This design was run with modified .lib files in place of the original ASAP7 PDK's. Gate delays, capacitances and power were changed (see the excerpt below), so these are not the results of the original ASAP7. The PDK's .lef, .gds and wire RC files are unchanged.

`config.mk`:
```
export PLATFORM = asap7
export DESIGN_NAME = q_channel_pwr_ctrl
export DESIGN_NICKNAME = d
export VERILOG_FILES = /design/src/rtl/q_channel_pwr_ctrl.sv
export SDC_FILE = /design/constraint.sdc
export NUM_CORES = 1
export LEC_CHECK = 0
export ABC_AREA = 1
export BUFFER_PORTS_ARGS = -buffer_cell BUFx2_ASAP7_75t_R
export CORE_MARGIN = 2
export CORE_UTILIZATION = 36
export CORNER = TC
export CTS_CLUSTER_DIAMETER = 40
export DETAILED_ROUTE_END_ITERATION = 6
export HOLD_SLACK_MARGIN = 2.0
export PLACE_DENSITY_LB_ADDON = 0.25
export SETUP_SLACK_MARGIN = 50.0
export SKIP_LAST_GASP = 1
export SLEW_MARGIN = 20
export SYNTH_ARGS = -nofsm -noshare
export SYNTH_HDL_FRONTEND = slang
export SYNTH_SLANG_ARGS = --single-unit
export TC_NLDM_LIB_FILES = /design/modified/asap7sc7p5t_AO_RVT_TT_nldm_211120.lib /design/modified/asap7sc7p5t_INVBUF_RVT_TT_nldm_220122.lib /design/modified/asap7sc7p5t_OA_RVT_TT_nldm_211120.lib /design/modified/asap7sc7p5t_SIMPLE_RVT_TT_nldm_211120.lib /design/modified/asap7sc7p5t_SEQ_RVT_TT_nldm_220123.lib
```
`constraint.sdc`:
```
# times in ps, capacitances in fF
create_clock -name clk -period 250 [get_ports clk]
set_input_delay 50 -clock clk [delete_from_list [all_inputs] [get_ports clk]]
set_output_delay 50 -clock clk [all_outputs]
set_load 2 [all_outputs]
```
`src/rtl/q_channel_pwr_ctrl.sv`:
```
// q_channel_pwr_ctrl
//   Power controller for NUM_CH Q-channel low-power channels that share one
//   clock gate. After IDLE_CYCLES consecutive all-idle cycles, or on a
//   software request, it lowers every qreqn and waits for all qacceptn. It
//   then gates the channel clock. A wakeup (wake_i, a pending wake, or any
//   qactive) ungates the clock and completes the exit handshake.
//
// Ports
//   clk            in   1       single clock for the block
//   reset          in   1       asynchronous active-high reset
//   wake_i         in   1       wakeup request (level)
//   sw_sleep_req_i in   1       software sleep request (level, sampled in RUN)
//   qactive_i      in   NUM_CH  per-channel qactive
//   qacceptn_i     in   NUM_CH  per-channel qacceptn
//   qreqn_o        out  NUM_CH  per-channel qreqn, all bits equal
//   clk_en_o       out  1       channel clock-gate enable
//   pwr_state_o    out  2       0=RUN 1=REQ 2=STOPPED 3=EXIT
//   sleep_done_o   out  1       1-cycle pulse on entry to STOPPED
//   wake_done_o    out  1       1-cycle pulse on EXIT->RUN
module q_channel_pwr_ctrl #(
  parameter int NUM_CH      = 2,
  parameter int IDLE_CYCLES = 16,
  parameter int CNT_W       = 5
) (
  input  logic              clk,
  input  logic              reset,
  input  logic              wake_i,
  input  logic              sw_sleep_req_i,
  input  logic [NUM_CH-1:0] qactive_i,
  input  logic [NUM_CH-1:0] qacceptn_i,
  output logic [NUM_CH-1:0] qreqn_o,
  output logic              clk_en_o,
  output logic [1:0]        pwr_state_o,
  output logic              sleep_done_o,
  output logic              wake_done_o
);

  typedef enum logic [1:0] {
    RUN     = 2'd0,
    REQ     = 2'd1,
    STOPPED = 2'd2,
    EXIT    = 2'd3
  } pwr_state_t;

  localparam int              IDLE_LAST_I = (IDLE_CYCLES == 0) ? 0 : IDLE_CYCLES - 1;
  localparam logic [CNT_W-1:0] IDLE_MAX   = CNT_W'(IDLE_CYCLES);
  localparam logic [CNT_W-1:0] IDLE_LAST  = CNT_W'(IDLE_LAST_I);
  localparam logic             AUTO_EN    = (IDLE_CYCLES != 0);

  pwr_state_t       state;
  pwr_state_t       next_state;
  logic [CNT_W-1:0] idle_cnt;
  logic             wake_pend;

  logic any_act;
  logic all_acc;
  logic all_rel;
  logic idle_hit;

  assign any_act  = |qactive_i;
  assign all_acc  = &(~qacceptn_i);
  assign all_rel  = &qacceptn_i;
  // The IDLE_CYCLES-th consecutive idle cycle is the one where the counter
  // already holds IDLE_CYCLES-1 and this cycle is idle as well.
  assign idle_hit = AUTO_EN && !any_act && (idle_cnt == IDLE_LAST);

  // State register plus the small amount of state that lives beside it.
  always_ff @(posedge clk or posedge reset) begin
    if (reset) begin
      state        <= RUN;
      idle_cnt     <= '0;
      wake_pend    <= 1'b0;
      sleep_done_o <= 1'b0;
      wake_done_o  <= 1'b0;
    end else begin
      state <= next_state;

      if (state == RUN && next_state == RUN) begin
        if (wake_i || any_act)
          idle_cnt <= '0;
        else if (idle_cnt != IDLE_MAX)
          idle_cnt <= idle_cnt + 1'b1;
      end else begin
        idle_cnt <= '0;
      end

      if (state == REQ && wake_i)
        wake_pend <= 1'b1;
      else if (state == STOPPED && next_state == EXIT)
        wake_pend <= 1'b0;

      sleep_done_o <= (state != STOPPED) && (next_state == STOPPED);
      wake_done_o  <= (state == EXIT) && (next_state == RUN);
    end
  end

  // Next-state logic. wake_i blocks both sleep causes; REQ cannot be aborted.
  always_comb begin
    next_state = state;
    case (state)
      RUN:     if (!wake_i && (sw_sleep_req_i || idle_hit)) next_state = REQ;
      REQ:     if (all_acc) next_state = STOPPED;
      STOPPED: if (wake_i || wake_pend || any_act) next_state = EXIT;
      EXIT:    if (all_rel) next_state = RUN;
      default: next_state = RUN;
    endcase
  end

  // Outputs decoded from the state register only.
  always_comb begin
    qreqn_o     = '1;
    clk_en_o    = 1'b1;
    pwr_state_o = state;
    case (state)
      REQ:     qreqn_o = '0;
      STOPPED: begin
        qreqn_o  = '0;
        clk_en_o = 1'b0;
      end
      default: ;
    endcase
  end

endmodule

```
`asap7_excerpts/config.mk`:
```
# Excerpt of asap7/config.mk
# The design's config.mk overrides what is set with ?=.
export DONT_USE_CELLS          = *x1p*_ASAP7* *xp*_ASAP7*
export DONT_USE_CELLS          += SDF* ICG*
export PLACE_DENSITY ?= 0.60
export MIN_ROUTING_LAYER       ?= M2
export MIN_CLK_ROUTING_LAYER   ?= M4
export MAX_ROUTING_LAYER       ?= M7
```
`asap7_excerpts/tech.lef`:
```
# Excerpt of asap7/lef/asap7_tech_1x_201209.lef
LAYER M2
  TYPE ROUTING ;
  DIRECTION HORIZONTAL ;
  WIDTH 0.018 ;
  PITCH 0.045 0.036 ;
END M2
LAYER M3
  TYPE ROUTING ;
  DIRECTION VERTICAL ;
  PITCH 0.036 ;
  WIDTH 0.018 ;
END M3
LAYER M4
  TYPE ROUTING ;
  DIRECTION HORIZONTAL ;
  PITCH 0.048 ;
  WIDTH 0.024 ;
END M4
LAYER M5
  TYPE ROUTING ;
  DIRECTION VERTICAL ;
  PITCH 0.048 ;
  WIDTH 0.024 ;
END M5
LAYER M6
  TYPE ROUTING ;
  DIRECTION HORIZONTAL ;
  PITCH 0.064 ;
  WIDTH 0.032 ;
END M6
LAYER M7
  TYPE ROUTING ;
  DIRECTION VERTICAL ;
  PITCH 0.064 ;
  WIDTH 0.032 ;
  TYPE ROUTING ;
  DIRECTION VERTICAL ;
END M7
# Excerpt of asap7/lef/asap7sc7p5t_28_R_1x_220121a.lef
SITE asap7sc7p5t
  CLASS CORE ;
  SIZE 0.054 BY 0.270 ;
END asap7sc7p5t
```
`asap7_excerpts/setRC.tcl`:
```
# Excerpt of asap7/setRC.tcl
# kohm/um and fF/um, for estimates until the routed wires are extracted.
set_layer_rc -layer M2 -resistance 4.62311E-02 -capacitance 1.84542E-01
set_layer_rc -layer M3 -resistance 3.63251E-02 -capacitance 1.53955E-01
set_layer_rc -layer M4 -resistance 2.03083E-02 -capacitance 1.89434E-01
set_layer_rc -layer M5 -resistance 1.93005E-02 -capacitance 1.71593E-01
set_layer_rc -layer M6 -resistance 1.18619E-02 -capacitance 1.76146E-01
set_layer_rc -layer M7 -resistance 1.25311E-02 -capacitance 1.47030E-01
set_wire_rc -signal -resistance 3.23151E-02 -capacitance 1.73323E-01
set_wire_rc -clock -resistance 5.13971E-02 -capacitance 1.44549E-01
```
`asap7_excerpts/modified/cells.lib`:
```
/* modified .lib (not the original values) */
/* An excerpt, not the whole library; the values are the modified ones that the flow read. It holds,
   for a selection of cell families, the type with the most total area after synthesis (run 1). Some
   cells of the worst setup path after synthesis (run 1) are included. Some of that path's arcs have
   their delay table, with only the index points near the path's slews and loads. Further tables are
   examples, with their first few index points only. All files have the units and conditions of the
   first. Other cells, attributes and tables are omitted. */
/* /design/modified/asap7sc7p5t_AO_RVT_TT_nldm_211120.lib (modified) */
library (asap7sc7p5t_AO_RVT_TT_nldm_211120) {
  delay_model : table_lookup;
  capacitive_load_unit (1,ff);
  leakage_power_unit : "1pW";
  time_unit : "1ps";
  voltage_unit : "1V";
  nom_voltage : 0.7;
  lu_table_template (delay_template_7x7_x1) {
    variable_1 : input_net_transition;
    variable_2 : total_output_net_capacitance;
  }
  power_lut_template (power_template_7x7_x1) {
    variable_1 : input_transition_time;
    variable_2 : total_output_net_capacitance;
  }
  cell (AOI21x1_ASAP7_75t_R) {
    area : 0.11664;
    leakage_power () {
      value : 90.1409;
    }
    pin (Y) {
      direction : output;
      function : "(!A1 * !B) + (!A2 * !B)";
      timing () {
        related_pin : "A2";
        timing_sense : negative_unate;
        timing_type : combinational;
        cell_rise (delay_template_7x7_x1) {
          index_1 ("10, 20");
          index_2 ("0.72, 1.44, 2.88");
          values ( \
            "8.95102, 11.1563, 15.4745", \
            "10.8696, 13.2207, 17.5692" \
          );
        }
      }
      internal_power () {
        related_pin : "B";
        when : "(!A1 * !A2)";
        rise_power (power_template_7x7_x1) {
          index_1 ("5, 10, 20");
          index_2 ("0.36, 0.72, 1.44");
          values ( \
            "0.27395, 0.278212, 0.283414", \
            "0.267745, 0.273047, 0.277843", \
            "0.267462, 0.267396, 0.26906" \
          );
        }
      }
    }
    pin (A1) {
      direction : input;
      capacitance : 0.878891;
    }
    pin (A2) {
      direction : input;
      capacitance : 0.760998;
    }
    pin (B) {
      direction : input;
      capacitance : 0.896152;
    }
  }
}
/* /design/modified/asap7sc7p5t_INVBUF_RVT_TT_nldm_220122.lib (modified) */
library (asap7sc7p5t_INVBUF_RVT_TT_nldm_211120) {
  lu_table_template (delay_template_7x7_x1) {
    variable_1 : input_net_transition;
    variable_2 : total_output_net_capacitance;
  }
  cell (BUFx12f_ASAP7_75t_R) {
    area : 0.26244;
    leakage_power () {
      value : 605.723;
    }
    pin (Y) {
      direction : output;
      function : "A";
    }
    pin (A) {
      direction : input;
      capacitance : 1.85088;
    }
  }
  cell (BUFx6f_ASAP7_75t_R) {
    area : 0.1458;
    pin (Y) {
      direction : output;
      function : "A";
      timing () {
        related_pin : "A";
        timing_sense : positive_unate;
        timing_type : combinational;
        cell_fall (delay_template_7x7_x1) {
          index_1 ("10, 20");
          index_2 ("5.76, 11.52, 23.04");
          values ( \
            "14.9521, 17.7777, 22.8188", \
            "17.6092, 20.435, 25.4641" \
          );
        }
      }
    }
    pin (A) {
      direction : input;
      capacitance : 0.950267;
    }
  }
  cell (INVx1_ASAP7_75t_R) {
    area : 0.04374;
    leakage_power () {
      value : 21.9983;
    }
    pin (Y) {
      direction : output;
      function : "!A";
    }
    pin (A) {
      direction : input;
      capacitance : 0.51454;
    }
  }
  cell (INVx6_ASAP7_75t_R) {
    area : 0.11664;
    pin (Y) {
      direction : output;
      function : "!A";
      timing () {
        related_pin : "A";
        timing_sense : negative_unate;
        timing_type : combinational;
        cell_rise (delay_template_7x7_x1) {
          index_1 ("40, 80");
          index_2 ("5.76, 11.52");
          values ( \
            "16.0197, 21.847", \
            "21.5937, 29.5943" \
          );
        }
      }
    }
    pin (A) {
      direction : input;
      capacitance : 2.89043;
    }
  }
}
/* /design/modified/asap7sc7p5t_OA_RVT_TT_nldm_211120.lib (modified) */
library (asap7sc7p5t_OA_RVT_TT_nldm_211120) {
  lu_table_template (delay_template_7x7_x1) {
    variable_1 : input_net_transition;
    variable_2 : total_output_net_capacitance;
  }
  cell (OAI21x1_ASAP7_75t_R) {
    area : 0.11664;
    leakage_power () {
      value : 102.262;
    }
    pin (Y) {
      direction : output;
      function : "(!A1 * !A2) + (!B)";
      timing () {
        related_pin : "A1";
        timing_sense : negative_unate;
        timing_type : combinational;
        cell_rise (delay_template_7x7_x1) {
          index_1 ("5, 10");
          index_2 ("0.72, 1.44");
          values ( \
            "13.4311, 17.1358", \
            "15.4032, 19.1451" \
          );
        }
      }
    }
    pin (A1) {
      direction : input;
      capacitance : 1.05678;
    }
    pin (A2) {
      direction : input;
      capacitance : 0.904872;
    }
    pin (B) {
      direction : input;
      capacitance : 1.18816;
    }
  }
}
/* /design/modified/asap7sc7p5t_SIMPLE_RVT_TT_nldm_211120.lib (modified) */
library (asap7sc7p5t_SIMPLE_RVT_TT_nldm_211120) {
  lu_table_template (delay_template_7x7_x1) {
    variable_1 : input_net_transition;
    variable_2 : total_output_net_capacitance;
  }
  power_lut_template (power_template_7x7_x1) {
    variable_1 : input_transition_time;
    variable_2 : total_output_net_capacitance;
  }
  cell (AND2x2_ASAP7_75t_R) {
    area : 0.08748;
    leakage_power () {
      value : 119.829;
    }
    pin (Y) {
      direction : output;
      function : "(A * B)";
      timing () {
        related_pin : "A";
        timing_sense : positive_unate;
        timing_type : combinational;
        cell_rise (delay_template_7x7_x1) {
          index_1 ("5, 10, 20");
          index_2 ("1.44, 2.88");
          values ( \
            "20.4065, 24.1694", \
            "21.6785, 25.4301", \
            "24.1028, 27.848" \
          );
        }
      }
    }
    pin (A) {
      direction : input;
      capacitance : 0.376994;
    }
    pin (B) {
      direction : input;
      capacitance : 0.410531;
    }
  }
  cell (NAND2x2_ASAP7_75t_R) {
    area : 0.1458;
    leakage_power () {
      value : 72.9884;
    }
    pin (Y) {
      direction : output;
      function : "(!A) + (!B)";
      timing () {
        related_pin : "A";
        timing_sense : negative_unate;
        timing_type : combinational;
        cell_rise (delay_template_7x7_x1) {
          index_1 ("5, 10");
          index_2 ("1.44, 2.88");
          values ( \
            "10.4111, 13.4775", \
            "12.1215, 15.1462" \
          );
        }
      }
    }
    pin (A) {
      direction : input;
      capacitance : 1.99893;
    }
    pin (B) {
      direction : input;
      capacitance : 2.1211;
    }
  }
  cell (NOR2x2_ASAP7_75t_R) {
    area : 0.1458;
    leakage_power () {
      value : 101.758;
    }
    pin (Y) {
      direction : output;
      function : "(!A * !B)";
      timing () {
        related_pin : "B";
        timing_sense : negative_unate;
        timing_type : combinational;
        cell_rise (delay_template_7x7_x1) {
          index_1 ("5, 10");
          index_2 ("1.44, 2.88, 5.76");
          values ( \
            "9.43086, 12.7133, 19.2233", \
            "11.1768, 14.5469, 21.074" \
          );
        }
        cell_fall (delay_template_7x7_x1) {
          index_1 ("10, 20, 40");
          index_2 ("1.44, 2.88");
          values ( \
            "10.3667, 13.1414", \
            "13.3383, 16.8879", \
            "17.4225, 22.3079" \
          );
        }
      }
    }
    pin (A) {
      direction : input;
      capacitance : 2.00802;
    }
    pin (B) {
      direction : input;
      capacitance : 2.13286;
    }
  }
  cell (OR2x2_ASAP7_75t_R) {
    area : 0.08748;
    pin (Y) {
      direction : output;
      function : "(A) + (B)";
      timing () {
        related_pin : "B";
        timing_sense : positive_unate;
        timing_type : combinational;
        cell_fall (delay_template_7x7_x1) {
          index_1 ("5, 10");
          index_2 ("1.44, 2.88, 5.76");
          values ( \
            "16.3729, 18.8497, 22.9331", \
            "17.3511, 19.8162, 23.9162" \
          );
        }
      }
    }
    pin (A) {
      direction : input;
      capacitance : 0.420575;
    }
    pin (B) {
      direction : input;
      capacitance : 0.432234;
    }
  }
  cell (OR3x1_ASAP7_75t_R) {
    area : 0.08748;
    leakage_power () {
      value : 61.2476;
    }
    pin (Y) {
      direction : output;
      function : "(A) + (B) + (C)";
      internal_power () {
        related_pin : "C";
        rise_power (power_template_7x7_x1) {
          index_1 ("5, 10, 20");
          index_2 ("0.72, 1.44, 2.88");
          values ( \
            "0.0830746, 0.0865504, 0.0895492", \
            "0.0800116, 0.0834228, 0.0869658", \
            "0.0768235, 0.0794908, 0.0824058" \
          );
        }
      }
    }
    pin (A) {
      direction : input;
      capacitance : 0.490952;
    }
    pin (B) {
      direction : input;
      capacitance : 0.459041;
    }
    pin (C) {
      direction : input;
      capacitance : 0.459279;
    }
  }
  cell (TIEHIx1_ASAP7_75t_R) {
    area : 0.04374;
    leakage_power () {
      value : 0.534868;
    }
    pin (H) {
      direction : output;
      function : "1";
    }
  }
  cell (XNOR2x2_ASAP7_75t_R) {
    area : 0.16038;
    leakage_power () {
      value : 165.576;
    }
    pin (Y) {
      direction : output;
      function : "(A * B) + (!A * !B)";
      timing () {
        related_pin : "A";
        timing_sense : positive_unate;
        timing_type : combinational;
        when : "B";
        cell_rise (delay_template_7x7_x1) {
          index_1 ("5, 10, 20");
          index_2 ("1.44, 2.88");
          values ( \
            "23.4613, 27.4207", \
            "24.6983, 28.6572", \
            "27.1069, 31.0527" \
          );
        }
      }
    }
    pin (A) {
      direction : input;
      capacitance : 0.778124;
    }
    pin (B) {
      direction : input;
      capacitance : 0.752278;
    }
  }
}
/* /design/modified/asap7sc7p5t_SEQ_RVT_TT_nldm_220123.lib (modified) */
library (asap7sc7p5t_SEQ_RVT_TT_nldm_220123) {
  lu_table_template (delay_template_7x7) {
    variable_1 : input_net_transition;
    variable_2 : total_output_net_capacitance;
  }
  power_lut_template (passive_power_template_7x1) {
    variable_1 : input_transition_time;
  }
  cell (DFFASRHQNx1_ASAP7_75t_R) {
    area : 0.37908;
    leakage_power () {
      value : 230.844;
    }
    pin (QN) {
      direction : output;
      function : "IQN";
      timing () {
        related_pin : "CLK";
        timing_sense : non_unate;
        timing_type : rising_edge;
        cell_fall (delay_template_7x7) {
          index_1 ("5, 10");
          index_2 ("2.88, 5.76, 11.52");
          values ( \
            "84.0201, 100.807, 127.825", \
            "86.1818, 102.968, 129.993" \
          );
        }
      }
    }
    pin (CLK) {
      direction : input;
      capacitance : 0.45827;
      internal_power () {
        when : "(!D * !RESETN * !SETN * !QN)";
        rise_power (passive_power_template_7x1) {
          index_1 ("5, 10");
          values ( \
            "0.18958, 0.187517" \
          );
        }
      }
    }
    pin (D) {
      direction : input;
      capacitance : 0.556062;
    }
    pin (RESETN) {
      direction : input;
      capacitance : 0.732392;
    }
    pin (SETN) {
      direction : input;
      capacitance : 1.06866;
    }
    ff (IQN,IQNN) {
      clear : "!SETN";
      clocked_on : "CLK";
      next_state : "!D";
      preset : "!RESETN";
    }
  }
}
```
(results with the modified .lib)
# ---- After elaboration in Yosys (flattened, before gate mapping)
# Index checks and enable logic that the tools add are counted.
dict set report op_classes {
  mux 12
  eq_ne 9
  bitwise_logic 1
  add_sub_neg 1
  reduce_logical 20
}
# cell n
set op_table {}
lappend op_table {{two-way mux 5 bit} 3}
lappend op_table {{two-way mux 2 bit} 5}
lappend op_table {{== test 2 bit (second input constant)} 4}
lappend op_table {{case mux 2 bit (4 select lines)} 1}
lappend op_table {{logical AND 1 bit} 7}
lappend op_table {{adder 5 x 1 -> 5 bit (second input constant)} 1}
lappend op_table {{== test 5 x 4 -> 1 bit (second input constant)} 1}
lappend op_table {{!= test 5 bit (second input constant)} 1}
lappend op_table {{logical NOT 2 bit} 2}
lappend op_table {{logical OR 1 bit} 4}
lappend op_table {{AND reduction 2 bit} 2}
lappend op_table {{OR reduction 2 bit} 2}
lappend op_table {{two-way mux 1 bit} 3}
lappend op_table {{!= test 3 x 1 -> 1 bit (second input constant)} 1}
lappend op_table {{== test 2 x 1 -> 1 bit (second input constant)} 1}
lappend op_table {{logical NOT 1 bit} 2}
lappend op_table {{!= test 2 bit (second input constant)} 1}
lappend op_table {{NOT 2 bit} 1}
lappend op_table {{nonzero test 2 bit} 1}
dict set report totals {
  regBits 10
  output_inout_bits 7
  input_bits 8
}

# ---- Longest topological paths before layout
# Gate-level depths: netlist (run 1).
dict set report depth {
  word_depth 11
  depth_mapped 8
  depth_no_buf 7
}

# ---- Least setup slack after synthesis (run 1)
# OpenSTA, ideal clock, no wires.
dict set report synth_timing {
  kind {reg-to-reg}
  startpoint {register state[1], in the netlist pwr_state_o[1]}
  endpoint {register idle_cnt[0]}
  setup_ps 27.3
  path_stages_with_launch 9
  setup_slack_ps 10.2
  n_path_buf 1
  arrival_time_ps 212.6
  cell_sequence {DFFASRHQNx1 INVx6 NOR2x2 AOI21x1 INVx2 OR2x2 OR4x1 BUFx6f NOR2x2}
}
dict set report synth_between {
  elab_chain_cells 5
  word_cells_on_any_way 13
}
# element line_no
set synth_rtl {}
lappend synth_rtl {{from (decl)} 50} ;# pwr_state_t state;
lappend synth_rtl {{from (signal assigned)} 76} ;# state <= next_state;
lappend synth_rtl {{== test 2 bit, or another cell as far along} 100} ;# case (state)
lappend synth_rtl {{case mux 2 bit (4 select lines)} 100}
lappend synth_rtl {{logical NOT 2 bit} 78} ;# if (state == RUN && next_state == RUN) begin
lappend synth_rtl {{logical AND 1 bit (*)} 78}
lappend synth_rtl {{!= test 3 x 1 -> 1 bit (no line) or two-way mux 5 bit (tied branches)} n/a}
lappend synth_rtl {{to (signal assigned)} 82} ;# idle_cnt <= idle_cnt + 1'b1;
lappend synth_rtl {{to (decl)} 52} ;# logic [CNT_W-1:0] idle_cnt;
# Mark *: on every way between the ends. The rest lies on a longest branch, timed or not.
# A chain may end at the register's enable or synchronous reset.

# ---- Worst setup path in the final report (run 1)
# Ends and elaborated chain as after synthesis.

# ---- The excerpt's cells in the synthesized netlist (run 1)
# lib_cell n total_area_um2
set synth_cells_by_type {}
lappend synth_cells_by_type {DFFASRHQNx1 10 3.791}
lappend synth_cells_by_type {AOI21x1 7 0.816}
lappend synth_cells_by_type {OR3x1 9 0.787}
lappend synth_cells_by_type {INVx1 14 0.612}
lappend synth_cells_by_type {NOR2x2 3 0.437}
lappend synth_cells_by_type {OR2x2 5 0.437}
lappend synth_cells_by_type {NAND2x2 2 0.292}
lappend synth_cells_by_type {BUFx12f 1 0.262}
lappend synth_cells_by_type {OAI21x1 2 0.233}
lappend synth_cells_by_type {XNOR2x2 1 0.160}
lappend synth_cells_by_type {BUFx6f 1 0.146}
lappend synth_cells_by_type {INVx6 1 0.117}
lappend synth_cells_by_type {AND2x2 1 0.087}
lappend synth_cells_by_type {TIEHIx1 1 0.044}
lappend synth_cells_by_type {{other types (8)} 13 1.268}
lappend synth_cells_by_type {total 71 9.492}

# ---- Slew, load and delay along the worst setup path after synthesis (run 1)
# OpenSTA, ideal clock, no wires.
dict set report synth_path_start {
  kind {reg-to-reg}
  launch_clk_at_ps 0.0
}
# lib_cell pins edge_in_out input_transition_ps fanout output_load_fF cell_delay_ps
set synth_arcs {}
lappend synth_arcs {DFFASRHQNx1 {CLK to QN} {rise to fall} 0.0 3 4.32 90.2}
lappend synth_arcs {INVx6 {A to Y} {fall to rise} 59.1 8 9.39 23.0}
lappend synth_arcs {NOR2x2 {B to Y} {rise to fall} 26.7 2 1.59 15.1}
lappend synth_arcs {AOI21x1 {A2 to Y} {fall to rise} 14.8 1 0.99 10.7}
lappend synth_arcs {INVx2 {A to Y} {rise to fall} 15.4 2 0.89 7.0}
lappend synth_arcs {OR2x2 {B to Y} {fall to fall} 6.6 2 0.92 15.8}
lappend synth_arcs {OR4x1 {B to Y} {fall to fall} 6.8 1 0.95 25.9}
lappend synth_arcs {BUFx6f {A to Y} {fall to fall} 11.3 5 6.93 15.9}
lappend synth_arcs {NOR2x2 {B to Y} {fall to rise} 9.4 1 0.56 8.9}
dict set report synth_capture {
  arrival_time_ps 212.6
  required_time_ps 222.7
  setup_slack_ps 10.2
}

(results with the modified .lib)
==> results of run 1 <==
## worst max-delay path: stages, from the launching register on
cell and delay [ps]:
DFFASRHQNx1 69, BUFx3 21, INVx6 9, NOR2x2 12, AOI21x1 11, INVx2 8, OR2x2 16, OR4x2 42
NOR2x2 13
## metrics by stage
| step | hold slack (ps) | power (W) |
|---|---|---|
| global route | 23.05 | 0.0002388 |
| CTS | 23.76 | 0.0002201 |
| finish | 22.50 | 0.0002272 |
| detailed placement | 58.86 | 0.0001568 |
| global placement | 59.13 | 0.0001559 |
| floorplan | 41.21 | 0.0001390 |
## cell usage after synthesis (all sizes together)
master,n
INV,17
DFFASRHQN,10
AND2,1
OR4,3
OR3,9
NAND2,5
OAI21,2
OR2,5
XNOR2,1
AOI22,1
AOI211,1
OA21,1
NOR2,3
BUF,4
TIEHI,1
AOI21,7
## worst max path at each step
stage | startpoint | endpoint | slack [ps] | depth (start not counted)
5_1_grt | pwr_state_o[1] | idle_cnt[2] | 15 | 8
6_report | pwr_state_o[1] | idle_cnt[0] | 24 | 8
3_5_place_dp | pwr_state_o[1] | idle_cnt[0] | 12 | 8
2_1_floorplan | pwr_state_o[1] | idle_cnt[0] | 10 | 8
3_3_place_gp | pwr_state_o[1] | idle_cnt[0] | 13 | 8
4_1_cts | pwr_state_o[1] | idle_cnt[0] | 21 | 8
## layout make-up
| cell class | instances | area, sq um |
|---|---|---|
| Sequential cell | 10 | 3.791 |
| Multi-Input combinational cell | 39 | 4.272 |
| Fill cell | 143 | 11.65 |
| Timing Repair Buffer | 25 | 2.202 |
| Clock buffer | 4 | 0.3645 |
| Tie cell | 10 | 0.4374 |
| Tap cell | 36 | 1.050 |
| Inverter | 17 | 0.9040 |
## state kept, by name (all words and copies together) (netlist names)
signal	flops
sleep_done_o	1
wake_done_o	1
idle_cnt	5
wake_pend	1
pwr_state_o	2
## where the power goes
group / switching [W] / internal [W] / leakage, nW
Sequential: 0.00000328 / 0.0000344 / 1.22
Clock: 0.0000169 / 0.0000194 / 0.303
Combinational: 0.0000765 / 0.0000766 / 4.84
Total: 0.0000967 / 0.000130 / 6.37
## layer usage
layer,global-route usage (%),vias up,part of all wire (%)
M3,4.371,22,44
M4,1.889,13,9.1
M7,0,-,0
M5,1.482,0,6.1
M6,0,0,0
M2,4.705,343,40
M1,-,277,-
## timing repair
item | CTS | global route
pin swaps | 1 | 3
endpoints found under the hold margin | 0 | 0
cloned | 0 | 0
resized for setup | 9 | 1
setup endpoints to repair | 10 | 11
setup buffers | 6 | 2
## kinds of logic (layout without fill, tap and decap cells)
family	after synthesis	in the layout	share of synthesized area, %
simple gates	26	26	27.65
buf+inv	21	46	14.75
flops	10	10	39.94
other cells	1	10	0.4608
xor+xnor	1	1	1.690
compound gates	12	12	15.51
==> impl_metrics.csv, run 1 <==
group,metric,value,unit
placement,dpl.hpwl,131.1,microns
floorplanning,start_util,38.48,%
grt,grt_max_degree,11,
timing,fin_crit_sh,90.52,%
routing,vias,655,
worst_setup_path,critPathKind,"flop to flop",
final_layout,syn_to_final_growth,37.17,%
synth,syn-cell-area,9.492,sq um
clock_network,cts_buffers,3,
floorplanning,die_h,9.134,microns
synth,synthTopCellsByArea,"DFFASRHQNx1, AOI21x1, OR3x1",
clock_network,cts_max_path_buffers,2,
final_layout,layout_commonest_cell,"BUFx2",
timing,hold_violations,0,
routing,firstDrtPassIters,2,
timing,fin_setup_tns,0,ps
routing,m3_length,72,microns
floorplanning,rows,18,
worst_setup_path,critPathRequiredTime,257,ps
final_layout,final_core_util,52.78,%
synth,yosysWarnings,1,
final_layout,antenna-diode-count,0,
clock_network,cts_tree,"done",
routing,wirelength,164,microns
routing,drtIter0Drc,25,
timing,grt_setup_unrepaired,"yes",
worst_setup_path,cp_data_arrival_time,233,ps
worst_setup_path,worst-path-max-fanout,5,
synth,post_synth.cell_area_avg,0.1337,sq um
final_layout,mostFrequentLayoutCells,"BUFx2, INVx1, BUFx3, DFFASRHQNx1, TIEHIx1",
power_and_ir_drop,powerDensity,17450,nW/um^2
routing,antenna_left,0,
clock_network,hold_buffers,0,
status,status,"complete, no violations",
grt,grt_pass1_vias,644,
synth,ys_ff_latch,10,
timing,timing.fmax,4419,MHz
placement,dpl-instance-area,11.68,sq um
timing,worst_slew_pin_slew,79.73,ps
final_layout,fin_nets,114,
timing,relSlewSlack,75.08,%
synth,yosys.area.top_type,"DFFASRHQNx1",
placement,io_buffers,14,
worst_setup_path,r2r_setup_slack,24,ps
worst_setup_path,critPathCaptureType,"flop",
final_layout,stdcell_area,13.02,sq um
worst_setup_path,reg2regPathDepth,8,
routing,drc_errors,0,
timing,finalSetupViolations,0,
run,cap_violations,0,
synth,ys_types,22,
clock_network,cts.reportedPaths.clkPinSlew,16,ps
power_and_ir_drop,p_leak,6.365,nW
final_layout,fin_cells,141,
synth,synth_top_area_share,39.94,%
clock_network,insertion_delay,29,ps
placement,place_inst,129,
clock_network,htree_levels,1,
timing,fin_ws,23.71,ps
placement,pre_cts_slack,11.56,ps
routing,wl_per_cell,1.163,microns
worst_setup_path,r2r_end,"idle_cnt[0]",
final_layout,drive_above_1_share,45.71,%
grt,grt_util_all_layers,2.510,%
floorplanning,coreArea,24.67,sq um
grt,grt_first_pass_wirelength,271,microns
synth,synth_cells,71,
worst_setup_path,rr_startpoint,"pwr_state_o[1]",
floorplanning,fp.dieArea,83.43,sq um
grt,grt-ovfl-total,0,
worst_hold_path,hold_path.class,"input port to async pin",
synth,ys_seq_area_share,39.94,%
timing,slew_violations,0,
floorplanning,die_w,9.134,microns
routing,wl_m4,15,microns
worst_setup_path,start_kind,"flop",
clock_network,cts_sinks,10,
clock_network,cts_root_buffer,"BUFx2",
routing,wl_m2,65,microns
floorplanning,io_pins,15,
timing,fin_skew,1.566,ps
placement,gp_congestion,0.4932,
power_and_ir_drop,ir_worst_vdd,7673,uV
timing,post-route-min-period,226.3,ps
routing,viasPerCell,4.645,
No activity file was read; power rests on OpenSTA's default activity.
==> run 2: changes to the inputs <==
==> constraint.sdc (replaced) <==
# times in ps, capacitances in fF
create_clock -name clk -period 272 [get_ports clk]
set_input_delay 54.4 -clock clk [delete_from_list [all_inputs] [get_ports clk]]
set_output_delay 54.4 -clock clk [all_outputs]
set_load 2 [all_outputs]
(results with the modified .lib)
==> run 2 against run 1 <==
- global-route usage rose by 0.13 points
- clock power fell by 36%
- clock skew rose by 0.25 ps
- hold slack improved by 6.3 ps
- clock-buffer cell count fell by 1
- critical path depth fell by 5
- combinational power fell by 8%
- setup slack improved by 21 ps
- wire length rose by 8.5%
==> impl_metrics.csv, run 2 (synthesis gave the netlist of run 1 again) <==
group,metric,value,unit
floorplanning,coreArea,24.67,sq um
power_and_ir_drop,powerDensity,15610,nW/um^2
worst_setup_path,reg2regPathDepth,8,
floorplanning,rows,18,
worst_setup_path,critPathKind,"flop to output pin",
grt,grt_max_degree,11,
run,cap_violations,0,
worst_setup_path,crit_path_top_delay_cell,"DFFASRHQNx1",
clock_network,cts.reportedPaths.clkPinSlew,14,ps
timing,grt_setup_unrepaired,"yes",
final_layout,drive_above_1_share,44.23,%
final_layout,largest_reg_flops,5,
power_and_ir_drop,seqPwrFrac,17.7,%
power_and_ir_drop,p_leak,5.984,nW
worst_setup_path,start_kind,"flop",
timing,fin_setup_tns,0,ps
timing,relSlewSlack,75.17,%
timing,fin_skew,1.815,ps
timing,post-route-min-period,227.1,ps
timing,hold_violations,0,
power_and_ir_drop,netSwitchingPower,0.00008803,W
grt,grt_util_all_layers,2.640,%
routing,antenna_left,0,
routing,wl_m2,67,microns
timing,worst_slew_pin_slew,79.44,ps
clock_network,htree_levels,1,
final_layout,fin_nets,114,
grt,grt_pass1_vias,606,
floorplanning,start_util,38.48,%
power_and_ir_drop,power,0.0001985,W
worst_setup_path,crit_chain,"BUFx3 -> XNOR2x2 -> BUFx3",
grt,grt-ovfl-total,0,
clock_network,cts_tree,"done",
final_layout,antenna-diode-count,0,
final_layout,mostFrequentLayoutCells,"INVx1, BUFx3, BUFx2, DFFASRHQNx1, TIEHIx1",
worst_setup_path,cp_data_arrival_time,173,ps
worst_setup_path,r2r_setup_slack,45,ps
final_layout,syn_to_final_growth,33.94,%
power_and_ir_drop,ir_worst_vdd,4338,uV
floorplanning,fp.dieArea,83.43,sq um
routing,m3_length,84,microns
power_and_ir_drop,p_clk_share,11.7,%
worst_hold_path,hold_path.class,"input port to async pin",
placement,io_buffers,14,
placement,gp_congestion,0.4855,
power_and_ir_drop,intPower,0.0001104,W
worst_setup_path,crit_top_cell,"BUFx3",
worst_setup_path,r2r_end,"idle_cnt[3]",
placement,dpl.hpwl,134,microns
timing,fin_crit_sh,83.51,%
routing,wirelength,178,microns
worst_setup_path,rr_startpoint,"pwr_state_o[1]",
clock_network,insertion_delay,28,ps
worst_setup_path,worst-path-max-fanout,7,
clock_network,cts_root_buffer,"BUFx2",
routing,wl_m4,14,microns
timing,timing.fmax,4403,MHz
routing,drtIter0Drc,15,
floorplanning,die_h,9.134,microns
timing,finalSetupViolations,0,
routing,viasPerCell,4.879,
clock_network,cts_max_path_buffers,2,
timing,slew_violations,0,
worst_setup_path,cpPeakStageDelay,68,ps
worst_setup_path,critPathCaptureType,"output pin",
routing,drc_errors,0,
clock_network,cts_buffers,3,
clock_network,cts_sinks,10,
worst_setup_path,critPathRequiredTime,218,ps
final_layout,final_core_util,51.54,%
routing,wl_per_cell,1.271,microns
routing,vias,683,
floorplanning,io_pins,15,
routing,firstDrtPassIters,2,
final_layout,top_register,"idle_cnt",
grt,grt_first_pass_wirelength,281,microns
status,status,"complete, no violations",
final_layout,fillers,146,
power_and_ir_drop,swShare,44.35,%
floorplanning,die_w,9.134,microns
power_and_ir_drop,p_comb_share,70.7,%
-- run 2: per-stage QoR --
stage          cell area (sq um)  hold slack (ps)  cells  setup WS [ps]
2_1_floorplan              9.885            45.61     80          32.15
3_3_place_gp               11.49            63.23    127          14.37
3_5_place_dp               11.49            62.87    127          11.96
4_1_cts                    12.51            29.32    138          43.79
5_1_grt                    12.71            30.85    140          39.16
6_report                   12.71            28.85    140          44.86
-- run 2: cell type report --
| cell class | count | area, sq um | area share (%) |
|---|---|---|---|
| Timing Repair Buffer | 25 | 2.100 | 16.51 |
| Inverter | 17 | 0.8456 | 6.651 |
| Tap cell | 36 | 1.050 | 8.257 |
| Multi-Input combinational cell | 39 | 4.272 | 33.60 |
| Sequential cell | 10 | 3.791 | 29.82 |
| Tie cell | 10 | 0.4374 | 3.440 |
| Clock buffer | 3 | 0.2187 | 1.720 |
-- run 2: how the worst max path moves through the flow --
stage | to | startpoint
2_1_floorplan | idle_cnt[0] | pwr_state_o[1]
3_3_place_gp | idle_cnt[1] | pwr_state_o[1]
3_5_place_dp | idle_cnt[1] | pwr_state_o[1]
4_1_cts | qreqn_o[1] | pwr_state_o[0]
5_1_grt | qreqn_o[1] | pwr_state_o[0]
6_report | qreqn_o[1] | pwr_state_o[0]
-- run 2: critical path, delay by kind of cell (launching register included) --
family	cells	cell delay, ps
xor+xnor	1	39
flops	1	68
buf+inv	2	36
-- run 2: repair_timing --
item,in CTS,in global routing
setup buffers,8,2
endpoints found under the setup margin,10,9
hold buffers,0,0
pin swaps,4,1
cloned,0,0
gates resized for setup,3,2
-- run 2: routing by layer --
metal | track usage (%) | share of wire (%) | vias up
M1 | - | - | 276
M2 | 5.120 | 38 | 377
M3 | 4.797 | 47 | 21
M4 | 1.558 | 7.9 | 9
M5 | 1.530 | 5.6 | 0
M6 | 0 | 0 | 0
M7 | 0 | 0 | -
-- run 2: power groups by stage --
stage | logic (W) | clock network, W | registers, W
after detailed placement | 0.000103 | 0 | 0.0000390
after global routing | 0.000147 | 0.0000251 | 0.0000356
after CTS | 0.000133 | 0.0000237 | 0.0000352
after floorplan | 0.0000881 | 0 | 0.0000394
after global placement | 0.000102 | 0 | 0.0000386
final | 0.000140 | 0.0000232 | 0.0000351
==> run 3: changes to the inputs <==
==> constraint.sdc (replaced) <==
# times in ps, capacitances in fF
create_clock -name clk -period 207 [get_ports clk]
set_input_delay 41.4 -clock clk [delete_from_list [all_inputs] [get_ports clk]]
set_output_delay 41.4 -clock clk [all_outputs]
set_load 2 [all_outputs]
(results with the modified .lib)
==> run 3 against run 2 <==
- the run now ends with setup timing unresolved
- core utilization grew 5.9 points
- setup slack lost 57 ps
- hold slack lost 12 ps
- sequential cell count is the same
- sequential share of layout area shrank 3.1 points
- register-to-register slack lost 58 ps
- combinational power grew 58%
- total power grew 51%
==> impl_metrics.csv, run 3 (synthesis gave the netlist of run 1 again) <==
group,metric,value,unit
status,status,"complete, but fails checks",
status,failed_checks,"setup timing",
routing,drc_errors,0,
power_and_ir_drop,p_leak,8.171,nW
timing,hold_violations,0,
worst_setup_path,start_kind,"flop",
clock_network,cts_sinks,10,
placement,pre_cts_slack,-10.02,ps
final_layout,fin_cells,151,
worst_setup_path,crit_chain,"BUFx3 -> INVx6 -> NOR2x2 -> AOI21x1 -> INVx2 -> OR2x2 -> OR4x1 -> BUFx6f -> NOR2x2",
clock_network,cts.reportedPaths.clkPinSlew,15,ps
final_layout,top_register,"idle_cnt",
worst_setup_path,critPathKind,"flop to flop",
routing,firstDrtPassIters,2,
floorplanning,io_pins,15,
floorplanning,start_util,38.48,%
timing,fin_crit_sh,105.9,%
worst_setup_path,worst-path-buf-inv,4,
clock_network,cts_buffers,3,
routing,antenna_left,0,
clock_network,htree_levels,1,
final_layout,drive_above_1_share,50.43,%
timing,worst_slew_pin_slew,84.15,ps
timing,fin_ws,-12.31,ps
timing,finalSetupViolations,10,
final_layout,fillers,138,
worst_hold_path,hold_path.class,"input port to async pin",
clock_network,cts_max_path_buffers,2,
routing,viasPerCell,4.768,
worst_setup_path,crit_path_top_delay_cell,"DFFASRHQNx1",
grt,grt_pass1_vias,704,
floorplanning,die_h,9.134,microns
placement,dpl.hpwl,143.3,microns
worst_setup_path,cpPeakStageDelay,68,ps
worst_setup_path,crit_top_cell,"NOR2x2",
final_layout,largest_reg_flops,5,
run,cap_violations,0,
timing,fin_skew,1.455,ps
grt,grt-ovfl-total,0,
timing,slew_violations,0,
worst_setup_path,critPathRequiredTime,214,ps
timing,holdWs,16.75,ps
final_layout,layout_commonest_cell,"BUFx3",
grt,grt_max_degree,11,
final_layout,mostFrequentLayoutCells,"BUFx3, INVx1, BUFx2, DFFASRHQNx1, TIEHIx1",
timing,post-route-min-period,219.3,ps
final_layout,fin_nets,125,
clock_network,cts_root_buffer,"BUFx2",
power_and_ir_drop,powerDensity,21130,nW/um^2
power_and_ir_drop,ir_worst_vdd,9540,uV
routing,wirelength,188,microns
floorplanning,coreArea,24.67,sq um
worst_setup_path,worstSetupStartpoint,"pwr_state_o[1]",
floorplanning,die_w,9.134,microns
clock_network,cts_tree,"done",
placement,io_buffers,14,
timing,grt_setup_unrepaired,"yes",
grt,grt_first_pass_wirelength,308,microns
routing,wl_per_cell,1.245,microns
floorplanning,fp.dieArea,83.43,sq um
worst_setup_path,worst-path-max-fanout,5,
final_layout,syn_to_final_growth,49.30,%
timing,relSlewSlack,73.70,%
worst_setup_path,critPathCaptureType,"flop",
worst_setup_path,cp_top_family,"flip-flops",
floorplanning,rows,18,
timing,timing.fmax,4560,MHz
clock_network,insertion_delay,28,ps
final_layout,antenna-diode-count,0,
placement,place_inst,138,
worst_setup_path,cp_data_arrival_time,227,ps
placement,gp_congestion,0.4935,
routing,drtIter0Drc,3,
routing,vias,720,
worst_setup_path,rr_startpoint,"pwr_state_o[1]",
grt,grt_util_all_layers,2.835,%
## run 3: changes by cell type in the layout (fill, tap and decap cells not counted)
cell    previous run  this run
BUFx2             13        12
OR4x1              1         2
INVx1             14        12
BUFx4f             0         1
INVx3              0         2
BUFx6f             1         8
BUFx3             14        18
OR4x2              2         1
## run 3: timing repair
item,4_1_cts,5_1_grt
resized for setup,10,5
hold buffers,0,0
pin swaps,5,2
setup endpoints to repair,17,17
setup buffers,9,1
## run 3: final cells by class
class	count	area, sq um	area share [%]
well taps	36	1.050	7.407
clock buffers	3	0.2187	1.543
multi-input cells	39	4.257	30.04
tie cells	10	0.4374	3.086
flip-flops and latches	10	3.791	26.75
inverters	17	0.9040	6.379
repair buffers	36	3.514	24.79
## run 3: power breakdown
part	internal (W)	switching [W]
registers	0.0000416	0.00000465
clock network	0.0000128	0.0000190
logic	0.000121	0.000101
total	0.000175	0.000124
## run 3: metal layers
metal	track usage, %	up-vias	routed length (microns)
M1	-	298	-
M2	6.108	382	79
M3	5.046	30	88
M4	1.558	10	14
M5	1.195	0	6
M6	0	0	0
M7	0	-	0
## run 3: per-stage QoR
stage / cell area [sq um] / TNS (ps) / util [%] / power (W)
floorplan: 9.900 / -163.2 / - / 0.0001680
global placement: 12.64 / -33.80 / 51.24 / 0.0002156
detailed placement: 12.64 / -47.37 / 51.24 / 0.0002175
CTS: 13.87 / -67.60 / 56.21 / 0.0002899
global route: 14.17 / -143.9 / 57.45 / 0.0003139
finish: 14.17 / -77.00 / 57.45 / 0.0002995
## run 3: worst paths after layout
| kind | slack [ps] | depth (start not counted) | to |
|---|---|---|---|
| hold reg to reg | 80 | 3 | wake_pend |
| setup reg to reg | -12 | 9 | idle_cnt[0] |
| min in group clk | 20 | 3 | wake_pend |
| max in group asynchronous | 169 | 2 | sleep_done_o |
| hold / removal | 17 | 2 | idle_cnt[0] |
| setup / recovery | -12 | 9 | idle_cnt[0] |
## run 3: worst reg2reg max path: cells and delay by family, from the launching register on
family | cells | stage delay (ps)
flip-flops | 1 | 68
AO/OA/AOI/OAI | 1 | 10
AND/OR/NAND/NOR | 4 | 66
buffers and inverters | 4 | 54
